===== config.mk =====
export PLATFORM = ihp-sg13g2
export DESIGN_NAME = store_buffer
export DESIGN_NICKNAME = d
export VERILOG_FILES = /design/src/rtl/sb_pkg.sv /design/src/rtl/sb_fwd_match.sv /design/src/rtl/store_buffer.sv
export SDC_FILE = /design/constraint.sdc
export NUM_CORES = 1
export LEC_CHECK = 0
export BUFFER_PORTS_ARGS = -buffer_cell sg13g2_buf_2
export CORE_ASPECT_RATIO = 1.4
export CORE_MARGIN = 22
export CORE_UTILIZATION = 45
export CTS_BUF_LIST = sg13g2_buf_4 sg13g2_buf_8 sg13g2_buf_16
export DETAILED_ROUTE_END_ITERATION = 8
export SYNTH_ARGS = -nofsm -noshare
export SYNTH_HDL_FRONTEND = slang
export SYNTH_SLANG_ARGS = --single-unit

===== constraint.sdc =====
create_clock -name clk -period 8.92 [get_ports clk]
set_clock_uncertainty 0.1 [all_clocks]
set_input_delay 2.676 -clock clk [delete_from_list [all_inputs] [get_ports clk]]
set_output_delay 2.676 -clock clk [all_outputs]
set_load 0.005 [all_outputs]

===== src/rtl/sb_pkg.sv =====
// Shared definitions for the store buffer: default depth, word-address width
// and the entry record handed to the forwarding matcher.
package sb_pkg;

    localparam int SB_DEPTH = 4;
    localparam int WADDR_W  = 30;

    typedef struct packed {
        logic               valid;
        logic [WADDR_W-1:0] waddr;
        logic [31:0]        data;
    } sb_entry_t;

endpackage


===== src/rtl/sb_fwd_match.sv =====
// Load-forwarding lookup: compares a load word address against every entry
// and returns the data of the youngest valid match (youngest = just before tail).
module sb_fwd_match
    import sb_pkg::*;
#(
    parameter int DEPTH = SB_DEPTH,
    localparam int PTR_W = $clog2(DEPTH)
) (
    input  sb_entry_t [DEPTH-1:0] entries_i,
    input  logic [PTR_W-1:0]      tail_i,
    input  logic [WADDR_W-1:0]    ld_waddr_i,
    output logic                  hit_o,
    output logic [31:0]           data_o
);

    logic [DEPTH-1:0] match;
    logic [PTR_W-1:0] idx;

    generate
        for (genvar gi = 0; gi < DEPTH; gi++) begin : g_cmp
            assign match[gi] = entries_i[gi].valid && (entries_i[gi].waddr == ld_waddr_i);
        end
    endgenerate

    // Walk from oldest (tail-DEPTH) to youngest (tail-1); later hits override.
    always_comb begin
        hit_o  = 1'b0;
        data_o = '0;
        idx    = '0;
        for (int i = DEPTH; i >= 1; i--) begin
            idx = tail_i - PTR_W'(i);
            if (match[idx]) begin
                hit_o  = 1'b1;
                data_o = entries_i[idx].data;
            end
        end
    end

endmodule


===== src/rtl/store_buffer.sv =====
// Circular store buffer between the core and data memory, with tail
// coalescing, full-buffer stall and youngest-match load forwarding.
module store_buffer
    import sb_pkg::*;
#(
    parameter int DEPTH = SB_DEPTH
) (
    input  logic                       clk,
    input  logic                       reset,
    input  logic                       st_valid,
    input  logic [31:0]                st_addr,
    input  logic [31:0]                st_data,
    output logic                       stall,
    input  logic [31:0]                ld_addr,
    output logic                       ld_hit,
    output logic [31:0]                ld_data,
    output logic                       mem_valid,
    output logic [31:0]                mem_addr,
    output logic [31:0]                mem_wdata,
    input  logic                       mem_ready,
    output logic [$clog2(DEPTH):0]     count,
    output logic                       empty
);

    localparam int PTR_W = $clog2(DEPTH);
    localparam int CNT_W = PTR_W + 1;

    logic [PTR_W-1:0]   head_q, head_d;
    logic [PTR_W-1:0]   tail_q, tail_d;
    logic [CNT_W-1:0]   count_q, count_d;
    logic [DEPTH-1:0]   valid_q, valid_d;
    logic [WADDR_W-1:0] waddr_q [DEPTH];
    logic [31:0]        data_q  [DEPTH];

    logic [PTR_W-1:0]   last_idx;
    logic               full;
    logic               coalesce;
    logic               enq;
    logic               pop;
    sb_entry_t [DEPTH-1:0] entries;
    logic               unused_addr_bits;

    assign unused_addr_bits = ^{st_addr[1:0], ld_addr[1:0]};

    assign last_idx = tail_q - PTR_W'(1);
    assign full     = (count_q == CNT_W'(DEPTH));
    assign empty    = (count_q == '0);

    // The head may already be on the memory bus, so it is never rewritten.
    assign coalesce = st_valid && valid_q[last_idx] && (last_idx != head_q)
                      && (waddr_q[last_idx] == st_addr[31:2]);
    assign enq      = st_valid && !coalesce && !full;
    assign pop      = !empty && mem_ready;
    assign stall    = st_valid && full && !coalesce;

    assign mem_valid = !empty;
    assign mem_addr  = {waddr_q[head_q], 2'b00};
    assign mem_wdata = data_q[head_q];
    assign count     = count_q;

    always_comb begin
        head_d  = head_q;
        tail_d  = tail_q;
        count_d = count_q;
        valid_d = valid_q;
        if (enq) begin
            valid_d[tail_q] = 1'b1;
            tail_d          = tail_q + PTR_W'(1);
        end
        if (pop) begin
            valid_d[head_q] = 1'b0;
            head_d          = head_q + PTR_W'(1);
        end
        if (enq && !pop) begin
            count_d = count_q + CNT_W'(1);
        end else if (!enq && pop) begin
            count_d = count_q - CNT_W'(1);
        end
    end

    always_ff @(posedge clk or posedge reset) begin
        if (reset) begin
            head_q  <= '0;
            tail_q  <= '0;
            count_q <= '0;
            valid_q <= '0;
        end else begin
            head_q  <= head_d;
            tail_q  <= tail_d;
            count_q <= count_d;
            valid_q <= valid_d;
        end
    end

    // Payload storage is qualified by valid_q, so it carries no reset.
    always_ff @(posedge clk) begin
        if (enq) begin
            waddr_q[tail_q] <= st_addr[31:2];
            data_q[tail_q]  <= st_data;
        end else if (coalesce) begin
            data_q[last_idx] <= st_data;
        end
    end

    generate
        for (genvar gi = 0; gi < DEPTH; gi++) begin : g_entry
            assign entries[gi] = '{valid: valid_q[gi], waddr: waddr_q[gi], data: data_q[gi]};
        end
    endgenerate

    sb_fwd_match #(
        .DEPTH(DEPTH)
    ) u_fwd (
        .entries_i  (entries),
        .tail_i     (tail_q),
        .ld_waddr_i (ld_addr[31:2]),
        .hit_o      (ld_hit),
        .data_o     (ld_data)
    );

endmodule


==> impl_metrics.toml <==
[worst_hold_path]
min_from = "valid_q[0]"
hold_path_end = "valid_q[0]"
min_path_type = "reg2reg"
min_delay_path_depth = 2

[detailed_routing]
vias = 13479
ant_nets = 0
drt_iter0_markers = 781
drt-pass1-iter-count = 5
wl_per_cell_um = 36.05
wl_metal3_um = 32630
wirelength_um = 74450
drc = 0
via_per_inst = 6.527
wl_metal2_um = 39210
wl_metal4_um = 2607

[sta]
finalWorstPathRequiredPeriod_ns = 8.076
tns_ns = 0
fmax_ghz = 0.1238
finalCritPeriodShare_pct = 90.54
slew_headroom_pct = 74.30
tightest_slew_ns = 0.6445
hold_viol = 0
drv_fanout = 0
rsz0062_at_grt = "false"
finalSetupViolCount = 0
drv_slew = 0

[global_route]
antenna_found_initial = 0
grt_pass1_vias = 13937
gr-usage-all-layers_pct = 9.662
grt_max_degree = 9
grt_pass1_wl_um = 108600
overflow = 0

[synthesis]
synth-seq-area-share_pct = 38.44
syn_inst = 1651
post_synth.cell_area_avg_um2 = 19.99
ys.warnings.count = 1
syn_area_um2 = 33010
synthFlopType = "dfrbpq_1"
ys_ff_latch = 259
yosysUniqueCellTypes = 38

[cells_and_area]
multi_input_area_um2 = 17600
final_cells = 2065
antenna_cells = 0
final_common_cell = "mux2_1"
final_util_pct = 51.44
nets = 2159
fillers = 4005
final_cell_mix = "mux2_1, dfrbpq_1, tiehi"
area_growth_pct = 13.07
seq_area_um2 = 12690
post_route_cells_drive_above_1_share_pct = 12.83

[critical_path]
worst-setup-path-type = "in2out"
path_delay_family = "simple AND/OR/NAND/NOR gates"
r2r_cells = 14
critPathMaxFanout = 8
critPathBufInv = 5
cp.required_ns = 6.14
rr_endpoint = "data_q[3][0]"
slowest_stage = "nor4_2"
worst-endpoint-arrival_ns = 5.30
rrSetupSlack_ns = 4.65
r2r-start = "tail_q[1]"
start_kind = "input pin"
cp_common_cell = "buf_1"
slowest_delay_ns = 0.43
worstPathCellList = "buf_2 -> xnor2_1 -> nand4_1 -> nor4_2 -> and3_1 -> mux2_1 -> a21o_1 -> buf_1 -> buf_1 -> buf_1 -> a22oi_1 -> nor2_1 -> a21o_1 -> buf_2"
crit_path_end_kind = "output port"

[floorplan]
row_count = 84
initial_core_util_pct = 45.50
tap_cells = 0
coreArea_um2 = 72550
dieArea_um2 = 99450
pin_count = 203
die_y_um = 364.4
die_x_um = 272.9

[placement]
gp_congestion = 0.5374
dp_cells = 2015
hpwl_um = 58800
port_buffers = 196

[run_status]
status = "completed"

[power_and_ir_drop]
peakVddDrop_v = 0.002589
finalPower_mw = 6.855
p_leak_nw = 2444
power_density_nw_per_um2 = 183.7

[clock_network]
numClockSinks = 259
root_buffer = "buf_16"
clock_latency_ns = 0.27
cts_hold_buffers = 0
clockBufferDepth = 3
numCtsBuffers = 42
clk_pin_slew_ns = 0.03
cts_max_level = 3
cts_tree = "built"
cts_resized = 0
cts_setup_buffers = 0

[job]
drv_cap = 0
## where the power goes
part / switching, mW / internal, mW / total (mW)
clock: 0.381 / 0.814 / 1.20
combinational: 1.21 / 1.62 / 2.84
sequential: 0.435 / 2.39 / 2.82
## registers in the layout (all words and copies together) (netlist names)
register / count
valid_q: 4
data_q: 128
count: 3
tail_q: 2
head_q: 2
waddr_q: 120
## cell families after synthesis
kind of cell / Yosys count / share of synthesized area [%]
simple gates: 377 / 10.58
other cells: 2 / 0.04398
xor+xnor: 154 / 6.773
buf+inv: 245 / 8.197
flops: 259 / 38.44
mux: 451 / 30.84
compound gates: 163 / 5.120
## Yosys cell counts (9+ instances only)
| cell type | number | share of area (%) |
|---|---|---|
| nand4_1 | 33 | 1.1 |
| a21oi_1 | 43 | 1.2 |
| buf_4 | 28 | 1.2 |
| mux2_1 | 351 | 19 |
| nand2b_1 | 11 | 0.30 |
| xnor2_1 | 110 | 4.8 |
| or2_1 | 9 | 0.25 |
| inv_1 | 16 | 0.26 |
| nand2_1 | 81 | 1.8 |
| a22oi_1 | 34 | 1.1 |
| xor2_1 | 44 | 1.9 |
| buf_2 | 49 | 1.3 |
| a21o_1 | 22 | 0.85 |
| nor4_2 | 10 | 0.66 |
| nor3_1 | 17 | 0.47 |
| a221oi_1 | 12 | 0.53 |
| nor4_1 | 14 | 0.46 |
| nor2_1 | 53 | 1.2 |
| and2_1 | 31 | 0.85 |
| buf_8 | 36 | 2.6 |
| buf_1 | 114 | 2.5 |
| dfrbpq_1 | 259 | 38 |
| o21ai_1 | 51 | 1.4 |
| and3_1 | 9 | 0.35 |
| nand3_1 | 86 | 2.4 |
| mux4_1 | 100 | 12 |
## per-layer routing
layer   up-vias  share of wire (%)  global-route usage [%]
Metal4        0                3.5                  0.2509
Metal5        -                  0                       0
Metal1     6804                  -                       -
Metal2     6337                 53                   24.35
Metal3      338                 44                   14.99
## metrics by stage
stage	hold slack [ns]	area [um2]	setup WS [ns]
final	0.2333	37320	0.8436
after floorplan	0.1729	34810	1.902
after global placement	0.2165	35050	0.7583
after CTS	0.2250	37320	0.7558
after global routing	0.2336	37320	0.5321
after detailed placement	0.2174	35050	0.7620
## worst min-delay path, stage by stage, from the launching register on
cell and delay, ns:
dfrbpq_1 0.18, inv_1 0.06, a22oi_1 0.05
## layout make-up
cell class                      count  area share (%)
Timing Repair Buffer              345           7.677
Clock buffer                       50           6.077
Multi-Input combinational cell   1145           47.15
Tie cell                          250           4.862
Inverter                           16          0.2334
Sequential cell                   259           34.00
## worst max-delay path by stage
stage          slack, ns          end  cells past startpoint         from
6_report            0.84   ld_data[5]                     14  ld_addr[17]
3_3_place_gp        0.76   ld_data[7]                     14  ld_addr[26]
4_1_cts             0.76   ld_data[5]                     14   ld_addr[7]
3_5_place_dp        0.76   ld_data[5]                     14   ld_addr[7]
5_1_grt             0.53   ld_data[5]                     14  ld_addr[11]
2_1_floorplan       1.90  ld_data[20]                     13  ld_addr[29]
Note: power is estimated with default switching activity, not from simulation.
